## src/rtl/fiber_mshr_if.sv

```systemverilog
// Handshake bundle for fiber_mshr: bank miss in, memory request/response,
// fill back to the bank, plus occupancy and statistics outputs.
interface fiber_mshr_if #(
    parameter int DATA_WIDTH    = 16,
    parameter int ADDR_WIDTH    = 64,
    parameter int PRIORITY_BITS = 5,
    parameter int ENTRIES       = 8,
    parameter int CNT_BITS      = 3,
    parameter int ID_W          = $clog2(ENTRIES)
);
    logic                     i_miss_valid;
    logic                     o_miss_ready;
    logic [ADDR_WIDTH-1:0]    i_miss_addr;
    logic [PRIORITY_BITS-1:0] i_miss_prio;

    logic                     o_mem_req_valid;
    logic                     i_mem_req_ready;
    logic [ADDR_WIDTH-1:0]    o_mem_req_addr;
    logic [ID_W-1:0]          o_mem_req_id;

    logic                     i_mem_resp_valid;
    logic [ID_W-1:0]          i_mem_resp_id;
    logic [DATA_WIDTH-1:0]    i_mem_resp_data;

    logic                     o_fill_valid;
    logic                     i_fill_ready;
    logic [ADDR_WIDTH-1:0]    o_fill_addr;
    logic [DATA_WIDTH-1:0]    o_fill_data;
    logic [PRIORITY_BITS-1:0] o_fill_prio;
    logic [CNT_BITS-1:0]      o_fill_count;

    logic [ID_W:0]            o_occupancy;
    logic [31:0]              o_stat_allocs;
    logic [31:0]              o_stat_merges;

    // MSHR side
    modport slave (
        input  i_miss_valid, i_miss_addr, i_miss_prio,
        output o_miss_ready,
        output o_mem_req_valid, o_mem_req_addr, o_mem_req_id,
        input  i_mem_req_ready,
        input  i_mem_resp_valid, i_mem_resp_id, i_mem_resp_data,
        output o_fill_valid, o_fill_addr, o_fill_data,
        output o_fill_prio, o_fill_count,
        input  i_fill_ready,
        output o_occupancy, o_stat_allocs, o_stat_merges
    );

    // Bank / memory side
    modport master (
        output i_miss_valid, i_miss_addr, i_miss_prio,
        input  o_miss_ready,
        input  o_mem_req_valid, o_mem_req_addr, o_mem_req_id,
        output i_mem_req_ready,
        output i_mem_resp_valid, i_mem_resp_id, i_mem_resp_data,
        input  o_fill_valid, o_fill_addr, o_fill_data,
        input  o_fill_prio, o_fill_count,
        output i_fill_ready,
        input  o_occupancy, o_stat_allocs, o_stat_merges
    );
endinterface

```

## src/rtl/fiber_mshr.sv

```systemverilog
// Miss-status holding registers behind fiberBank: merges same-line misses,
// one memory read per line, fills carry waiter count and max priority.
// Optional counters: define FIBER_MSHR_STATS_EN for alloc/merge statistics.
module fiber_mshr #(
    parameter int DATA_WIDTH    = 16,
    parameter int ADDR_WIDTH    = 64,
    parameter int OFFSET_BITS   = 1,
    parameter int PRIORITY_BITS = 5,
    parameter int ENTRIES       = 8,
    parameter int CNT_BITS      = 3,
    parameter int ID_W          = $clog2(ENTRIES)
) (
    input logic          i_clk,
    input logic          i_rst_n,
    fiber_mshr_if.slave  bus
);
    typedef enum logic [1:0] {
        FREE,
        PENDING,
        ISSUED,
        FILLED
    } state_e;

    localparam logic [ADDR_WIDTH-1:0] OFF_MASK =
        ADDR_WIDTH'((64'd1 << OFFSET_BITS) - 64'd1);

    state_e                   st_q   [ENTRIES];
    state_e                   st_d   [ENTRIES];
    logic [ADDR_WIDTH-1:0]    addr_q [ENTRIES];
    logic [ADDR_WIDTH-1:0]    addr_d [ENTRIES];
    logic [PRIORITY_BITS-1:0] prio_q [ENTRIES];
    logic [PRIORITY_BITS-1:0] prio_d [ENTRIES];
    logic [CNT_BITS-1:0]      cnt_q  [ENTRIES];
    logic [CNT_BITS-1:0]      cnt_d  [ENTRIES];
    logic [DATA_WIDTH-1:0]    data_q [ENTRIES];
    logic [DATA_WIDTH-1:0]    data_d [ENTRIES];

    logic            rhold_q, rhold_d;
    logic [ID_W-1:0] rhold_id_q, rhold_id_d;
    logic            fhold_q, fhold_d;
    logic [ID_W-1:0] fhold_id_q, fhold_id_d;

    logic [ADDR_WIDTH-1:0] miss_line;
    logic                  hit;
    logic [ID_W-1:0]       hit_id;
    logic                  any_free;
    logic [ID_W-1:0]       free_id;
    logic                  miss_ready;
    logic                  miss_fire;

    logic                     pend_any;
    logic [ID_W-1:0]          pend_sel;
    logic [PRIORITY_BITS-1:0] pend_best;
    logic                     req_valid;
    logic [ID_W-1:0]          req_id;
    logic                     req_fire;

    logic                  resp_ok;
    logic                  fl_any;
    logic [ID_W-1:0]       fl_sel;
    logic                  fill_valid;
    logic [ID_W-1:0]       fill_id;
    logic                  fill_fire;
    logic [ID_W:0]         occ;

    assign miss_line = bus.i_miss_addr & ~OFF_MASK;

    // Line match against in-flight entries and lowest free slot
    always_comb begin
        hit      = 1'b0;
        hit_id   = '0;
        any_free = 1'b0;
        free_id  = '0;
        occ      = '0;
        for (int i = ENTRIES - 1; i >= 0; i--) begin
            if ((st_q[i] == PENDING || st_q[i] == ISSUED) &&
                addr_q[i] == miss_line) begin
                hit    = 1'b1;
                hit_id = ID_W'(i);
            end
            if (st_q[i] == FREE) begin
                any_free = 1'b1;
                free_id  = ID_W'(i);
            end else begin
                occ = occ + 1'b1;
            end
        end
    end

    assign miss_ready = i_rst_n &
                        (hit ? ~&cnt_q[hit_id] : any_free);
    assign miss_fire  = bus.i_miss_valid & miss_ready;

    // Issue pick: highest priority PENDING, ties to lowest index
    always_comb begin
        pend_any  = 1'b0;
        pend_sel  = '0;
        pend_best = '0;
        for (int i = 0; i < ENTRIES; i++) begin
            if (st_q[i] == PENDING &&
                (!pend_any || prio_q[i] > pend_best)) begin
                pend_any  = 1'b1;
                pend_sel  = ID_W'(i);
                pend_best = prio_q[i];
            end
        end
    end

    // A stalled request keeps its entry; otherwise follow the live pick
    assign req_id    = rhold_q ? rhold_id_q : pend_sel;
    assign req_valid = rhold_q | pend_any;
    assign req_fire  = req_valid & bus.i_mem_req_ready;

    assign resp_ok = bus.i_mem_resp_valid &
                     (st_q[bus.i_mem_resp_id] == ISSUED);

    // Fill pick: lowest-index FILLED entry
    always_comb begin
        fl_any = 1'b0;
        fl_sel = '0;
        for (int i = ENTRIES - 1; i >= 0; i--) begin
            if (st_q[i] == FILLED) begin
                fl_any = 1'b1;
                fl_sel = ID_W'(i);
            end
        end
    end

    assign fill_id    = fhold_q ? fhold_id_q : fl_sel;
    assign fill_valid = fhold_q | fl_any;
    assign fill_fire  = fill_valid & bus.i_fill_ready;

    // Entry next-state: allocate/merge, issue, response, fill release
    always_comb begin
        st_d       = st_q;
        addr_d     = addr_q;
        prio_d     = prio_q;
        cnt_d      = cnt_q;
        data_d     = data_q;
        rhold_d    = req_valid & ~bus.i_mem_req_ready;
        rhold_id_d = req_id;
        fhold_d    = fill_valid & ~bus.i_fill_ready;
        fhold_id_d = fill_id;
        if (miss_fire) begin
            if (hit) begin
                cnt_d[hit_id] = cnt_q[hit_id] + 1'b1;
                if (bus.i_miss_prio > prio_q[hit_id]) begin
                    prio_d[hit_id] = bus.i_miss_prio;
                end
            end else begin
                st_d[free_id]   = PENDING;
                addr_d[free_id] = miss_line;
                prio_d[free_id] = bus.i_miss_prio;
                cnt_d[free_id]  = CNT_BITS'(1);
            end
        end
        if (req_fire) begin
            st_d[req_id] = ISSUED;
        end
        if (resp_ok) begin
            st_d[bus.i_mem_resp_id]   = FILLED;
            data_d[bus.i_mem_resp_id] = bus.i_mem_resp_data;
        end
        if (fill_fire) begin
            st_d[fill_id] = FREE;
        end
    end

    // Entry and handshake-hold registers
    always_ff @(posedge i_clk or negedge i_rst_n) begin
        if (!i_rst_n) begin
            st_q       <= '{default: FREE};
            addr_q     <= '{default: '0};
            prio_q     <= '{default: '0};
            cnt_q      <= '{default: '0};
            data_q     <= '{default: '0};
            rhold_q    <= 1'b0;
            rhold_id_q <= '0;
            fhold_q    <= 1'b0;
            fhold_id_q <= '0;
        end else begin
            st_q       <= st_d;
            addr_q     <= addr_d;
            prio_q     <= prio_d;
            cnt_q      <= cnt_d;
            data_q     <= data_d;
            rhold_q    <= rhold_d;
            rhold_id_q <= rhold_id_d;
            fhold_q    <= fhold_d;
            fhold_id_q <= fhold_id_d;
        end
    end

    assign bus.o_miss_ready    = miss_ready;
    assign bus.o_mem_req_valid = req_valid;
    assign bus.o_mem_req_id    = req_id;
    assign bus.o_mem_req_addr  = addr_q[req_id];
    assign bus.o_fill_valid    = fill_valid;
    assign bus.o_fill_addr     = addr_q[fill_id];
    assign bus.o_fill_data     = data_q[fill_id];
    assign bus.o_fill_prio     = prio_q[fill_id];
    assign bus.o_fill_count    = cnt_q[fill_id];
    assign bus.o_occupancy     = occ;

`ifdef FIBER_MSHR_STATS_EN
    logic [31:0] allocs_q, allocs_d;
    logic [31:0] merges_q, merges_d;

    // Wrapping counts of accepted allocations and merges
    always_comb begin
        allocs_d = allocs_q;
        merges_d = merges_q;
        if (miss_fire && hit) begin
            merges_d = merges_q + 32'd1;
        end
        if (miss_fire && !hit) begin
            allocs_d = allocs_q + 32'd1;
        end
    end

    // Statistics registers
    always_ff @(posedge i_clk or negedge i_rst_n) begin
        if (!i_rst_n) begin
            allocs_q <= '0;
            merges_q <= '0;
        end else begin
            allocs_q <= allocs_d;
            merges_q <= merges_d;
        end
    end

    assign bus.o_stat_allocs = allocs_q;
    assign bus.o_stat_merges = merges_q;
`else
    assign bus.o_stat_allocs = '0;
    assign bus.o_stat_merges = '0;
`endif
endmodule
```

## src/flat_wrapper.sv

```systemverilog
// flat-port wrapper written by rule: the top's interface ports become plain ports
module fiber_mshr_flat 
#(
    parameter int DATA_WIDTH    = 16,
    parameter int ADDR_WIDTH    = 64,
    parameter int OFFSET_BITS   = 1,
    parameter int PRIORITY_BITS = 5,
    parameter int ENTRIES       = 8,
    parameter int CNT_BITS      = 3,
    parameter int ID_W          = $clog2(ENTRIES)
)
  (i_clk, i_rst_n, bus_i_miss_valid, bus_i_miss_addr, bus_i_miss_prio, bus_o_miss_ready, bus_o_mem_req_valid, bus_o_mem_req_addr, bus_o_mem_req_id, bus_i_mem_req_ready, bus_i_mem_resp_valid, bus_i_mem_resp_id, bus_i_mem_resp_data, bus_o_fill_valid, bus_o_fill_addr, bus_o_fill_data, bus_o_fill_prio, bus_o_fill_count, bus_i_fill_ready, bus_o_occupancy, bus_o_stat_allocs, bus_o_stat_merges);
  fiber_mshr_if #(.DATA_WIDTH(DATA_WIDTH), .ADDR_WIDTH(ADDR_WIDTH), .PRIORITY_BITS(PRIORITY_BITS), .ENTRIES(ENTRIES), .CNT_BITS(CNT_BITS), .ID_W(ID_W)) bus_i ();
  input logic i_clk;
  input logic i_rst_n;
  input wire logic [$bits(bus_i.i_miss_valid)-1:0] bus_i_miss_valid;
  input wire logic [$bits(bus_i.i_miss_addr)-1:0] bus_i_miss_addr;
  input wire logic [$bits(bus_i.i_miss_prio)-1:0] bus_i_miss_prio;
  output wire logic [$bits(bus_i.o_miss_ready)-1:0] bus_o_miss_ready;
  output wire logic [$bits(bus_i.o_mem_req_valid)-1:0] bus_o_mem_req_valid;
  output wire logic [$bits(bus_i.o_mem_req_addr)-1:0] bus_o_mem_req_addr;
  output wire logic [$bits(bus_i.o_mem_req_id)-1:0] bus_o_mem_req_id;
  input wire logic [$bits(bus_i.i_mem_req_ready)-1:0] bus_i_mem_req_ready;
  input wire logic [$bits(bus_i.i_mem_resp_valid)-1:0] bus_i_mem_resp_valid;
  input wire logic [$bits(bus_i.i_mem_resp_id)-1:0] bus_i_mem_resp_id;
  input wire logic [$bits(bus_i.i_mem_resp_data)-1:0] bus_i_mem_resp_data;
  output wire logic [$bits(bus_i.o_fill_valid)-1:0] bus_o_fill_valid;
  output wire logic [$bits(bus_i.o_fill_addr)-1:0] bus_o_fill_addr;
  output wire logic [$bits(bus_i.o_fill_data)-1:0] bus_o_fill_data;
  output wire logic [$bits(bus_i.o_fill_prio)-1:0] bus_o_fill_prio;
  output wire logic [$bits(bus_i.o_fill_count)-1:0] bus_o_fill_count;
  input wire logic [$bits(bus_i.i_fill_ready)-1:0] bus_i_fill_ready;
  output wire logic [$bits(bus_i.o_occupancy)-1:0] bus_o_occupancy;
  output wire logic [$bits(bus_i.o_stat_allocs)-1:0] bus_o_stat_allocs;
  output wire logic [$bits(bus_i.o_stat_merges)-1:0] bus_o_stat_merges;
  assign bus_i.i_miss_valid = bus_i_miss_valid;
  assign bus_i.i_miss_addr = bus_i_miss_addr;
  assign bus_i.i_miss_prio = bus_i_miss_prio;
  assign bus_o_miss_ready = bus_i.o_miss_ready;
  assign bus_o_mem_req_valid = bus_i.o_mem_req_valid;
  assign bus_o_mem_req_addr = bus_i.o_mem_req_addr;
  assign bus_o_mem_req_id = bus_i.o_mem_req_id;
  assign bus_i.i_mem_req_ready = bus_i_mem_req_ready;
  assign bus_i.i_mem_resp_valid = bus_i_mem_resp_valid;
  assign bus_i.i_mem_resp_id = bus_i_mem_resp_id;
  assign bus_i.i_mem_resp_data = bus_i_mem_resp_data;
  assign bus_o_fill_valid = bus_i.o_fill_valid;
  assign bus_o_fill_addr = bus_i.o_fill_addr;
  assign bus_o_fill_data = bus_i.o_fill_data;
  assign bus_o_fill_prio = bus_i.o_fill_prio;
  assign bus_o_fill_count = bus_i.o_fill_count;
  assign bus_i.i_fill_ready = bus_i_fill_ready;
  assign bus_o_occupancy = bus_i.o_occupancy;
  assign bus_o_stat_allocs = bus_i.o_stat_allocs;
  assign bus_o_stat_merges = bus_i.o_stat_merges;
  fiber_mshr #(.DATA_WIDTH(DATA_WIDTH), .ADDR_WIDTH(ADDR_WIDTH), .OFFSET_BITS(OFFSET_BITS), .PRIORITY_BITS(PRIORITY_BITS), .ENTRIES(ENTRIES), .CNT_BITS(CNT_BITS), .ID_W(ID_W)) u_core (.i_clk(i_clk), .i_rst_n(i_rst_n), .bus(bus_i));
endmodule
```

## config.mk

```make
export PLATFORM = ihp-sg13g2
export DESIGN_NAME = fiber_mshr_flat
export DESIGN_NICKNAME = d
export VERILOG_FILES = /design/src/rtl/fiber_mshr_if.sv /design/src/rtl/fiber_mshr.sv /design/src/flat_wrapper.sv
export SDC_FILE = /design/constraint.sdc
export NUM_CORES = 2
export LEC_CHECK = 0
export BUFFER_PORTS_ARGS = -buffer_cell sg13g2_buf_4
export CELL_PAD_IN_SITES_DETAIL_PLACEMENT = 1
export CELL_PAD_IN_SITES_GLOBAL_PLACEMENT = 1
export CORE_MARGIN = 18
export CORE_UTILIZATION = 46
export CTS_CLUSTER_SIZE = 6
export DETAILED_ROUTE_END_ITERATION = 16
export GPL_TIMING_DRIVEN = 0
export PLACE_DENSITY_LB_ADDON = 0.1
export SLEW_MARGIN = 20
export SYNTH_ARGS = -nofsm -noshare
export SYNTH_HDL_FRONTEND = slang
export SYNTH_SLANG_ARGS = --single-unit
```

## constraint.sdc

```tcl
create_clock -name i_clk -period 4.8 [get_ports i_clk]
set_clock_uncertainty 0.1 [all_clocks]
set_input_delay 0 -clock i_clk [delete_from_list [all_inputs] [get_ports i_clk]]
set_output_delay 0 -clock i_clk [all_outputs]
set_load 0.01 [all_outputs]
```

==> out/qor.yml <==
routing:
  wl_per_cell_um: 56.8
  drcViolationCount: 0
  wl_um: 346000
  viasPerCell: 7.41
  vias: 45200
  drtPass1Iterations: 8
  dr_wl_metal3_um: 149000
  dr.max_layer_used: "Metal5"
  wl_metal4_um: 37500
  wl_metal2_um: 156000
  ant_nets: 0
  drt_iter0_drc: 4852
critical_path:
  path_class: "flop to output port"
  cp.depth: 45
  cp.required_ps: 4700
  cp-start-kind: "flop"
  max_stage_delay_ps: 330
  worstReg2RegEnd: "u_core.st_q[3]"
  cp_max_fo: 8
  worstPathArrival_ps: 6310
  crit_path_frequent_cell: "buf_8"
  cp_top_family: "buffers and inverters"
  critPathCaptureType: "output port"
  ff2ff_path_depth: 46
  rr_startpoint: "u_core.prio_q[31]"
  critPathBufInv: 22
  r2r_setup_slack_ps: -1140
  slowest_stage: "a221oi_1"
synth:
  synth.distinct_cells: 39
  ys_seq_area_share_pct: 39.2
  synthFlopType: "dfrbpq_1"
  ys_ff_latch: 720
  synthTopCellsByArea: "dfrbpq_1, mux2_1, mux4_1"
  synth_common_cells: "mux2_1, buf_1, dfrbpq_1"
  synth.avg_cell_area_um2: 17.9
  yosysMostFrequentCell: "mux2_1"
  synth_largest_area_cell: "dfrbpq_1"
  yosys.area.top_type_share_pct: 39.2
  synthCells: 5019
  ys_warn_count: 1
  mappedNetlistArea_um2: 90000
min_path:
  min_path_type: "input pin to flop"
  worstHoldStart: "bus_i_miss_addr[36]"
  worstHoldPathCells: 4
  worstHoldEndpoint: "u_core.addr_q[484]"
die:
  die_w_um: 478
  core_area_um2: 194000
  taps: 0
  pin_count: 320
  start_util_pct: 46.5
  dieArea_um2: 229000
  fp-row-count: 116
  die_y_um: 478
clock_tree:
  cts_buffers: 169
  cts_buffer_depth: 4
  clk_latency_ps: 420
  clk_root_buffer_cell: "buf_16"
  cts.clk_slew.worst_paths_ps: 20
  cts_tree: "built"
  cts.sinks: 720
  h-tree-depth: 5
sta:
  worst_slew_pin_slew_ps: 672
  slew_viol_final: 0
  drv_fanout: 1
  fin_ws_ps: -1610
  rsz0062_at_grt: "yes"
  fin_crit_ps: 6410
  timing.fmax_mhz: 156
  period_share_pct: 134
  relSlewSlack_pct: 73.2
  hold_viol: 0
  finalSetupViolCount: 108
place:
  portBuffers: 173
  dpl.hpwl_um: 275000
  finalWeightedCongestion: 0.729
  place_inst: 5695
global_routing:
  grt-ovfl-total: 0
  grt_use_total_pct: 18.9
  grt_pass1_wl_um: 456000
  antenna_found_initial: 3
  grt_start_max_net_pins: 17
  grt_pass1_vias: 44100
status:
  outcome: "finished with violations"
  violations: "fanout limit, setup timing"
final_layout:
  final_cells: 6099
  nNetsFinal: 6186
  area_growth_syn_to_layout_pct: 25.0
  drive_gt1_share_pct: 15.8
  fillCellCount: 11700
flow_run:
  drv_cap: 0
## metrics by stage
stage | area, um^2 | hold WS, ps | utilization, % | worst slack (ps) | TNS [ps]
floorplan | 90500 | -47.3 | - | 32.3 | 0
global placement | 93000 | 37.2 | 48.0 | -1910 | -1297030
detailed placement | 96100 | 41.2 | 49.7 | -3010 | -1248580
CTS | 110000 | 0.263 | 56.9 | -1530 | -101720
global route | 112000 | 4.58 | 58.1 | -1960 | -145360
finish | 112000 | 79.5 | 58.1 | -1610 | -109440
## layout make-up
type,count,area [um^2],area share [%]
Antenna cell,1,5.44,0.00484
Buffer,1004,9650,8.58
Clock buffer,177,8030,7.14
Inverter,173,962,0.855
Multi-Input combinational cell,3099,46100,41.0
Sequential cell,720,35300,31.4
Tie cell,66,479,0.426
Timing Repair Buffer,859,12000,10.6
## sequential cells by signal (all words and copies together) (netlist names)
signal and count:
u_core.cnt_q 24, u_core.data_q 128, u_core.st_q 16, u_core.rhold_id_q 3, u_core.fhold_id_q 3, u_core.prio_q 40, u_core.rhold_q 1, u_core.addr_q 504
u_core.fhold_q 1
## logic make-up after synthesis
kind of cell    count (synthesis)  synth area share [%]
compound gates                347                  4.01
xor+xnor                      344                  5.55
buf+inv                      1199                  10.4
flops                         720                  39.2
mux                          1189                  27.9
other cells                     1               0.00807
simple gates                 1219                  12.9
## layout by cell type, fill, tap and decap left out, drive strengths merged, types with 95 or more instances in the layout
| master | count |
|---|---|
| o21ai | 147 |
| xnor2 | 95 |
| dfrbpq | 720 |
| nor2 | 333 |
| xor2 | 249 |
| buf | 1970 |
| nand2 | 148 |
| inv | 173 |
| nor4 | 196 |
| nor2b | 271 |
| mux2 | 1013 |
| mux4 | 176 |
## timing repair
| item | 4_1_cts | 5_1_grt |
|---|---|---|
| cloned | 0 | 0 |
| gates resized for setup | 601 | 201 |
| hold buffers | 70 | 0 |
| hold endpoints to repair | 290 | 0 |
| pin swaps | 89 | 108 |
| setup endpoints to repair | 656 | 631 |
| setup buffers | 99 | 88 |
## worst max path at each step
stage                      start  slack (ps)                     end
6_report       u_core.prio_q[31]       -1610  bus_o_mem_req_addr[39]
2_1_floorplan    u_core.st_q[15]          30         u_core.st_q[15]
4_1_cts          u_core.st_q[14]       -1530  bus_o_mem_req_addr[60]
5_1_grt        u_core.prio_q[31]       -1960  bus_o_mem_req_addr[60]
3_3_place_gp             i_rst_n       -1910      u_core.addr_q[219]
3_5_place_dp     u_core.st_q[15]       -3010  bus_o_mem_req_addr[60]
## worst register-to-register path: cells and delay by family (launching register included)
| family | cells | stage delay, ps |
|---|---|---|
| buf+inv | 23 | 2320 |
| compound gates | 14 | 2050 |
| simple gates | 8 | 970 |
| flops | 1 | 180 |
| mux | 1 | 160 |
## layer usage
metal   up-vias  track usage, %
Metal2    22600            43.0
Metal1    19800               -
Metal5        -           0.510
Metal4      202            4.12
Metal3     2647            29.5
Power is not shown: default switching activity piles up to over one toggle a cycle in this logic, so the estimate is an artifact.
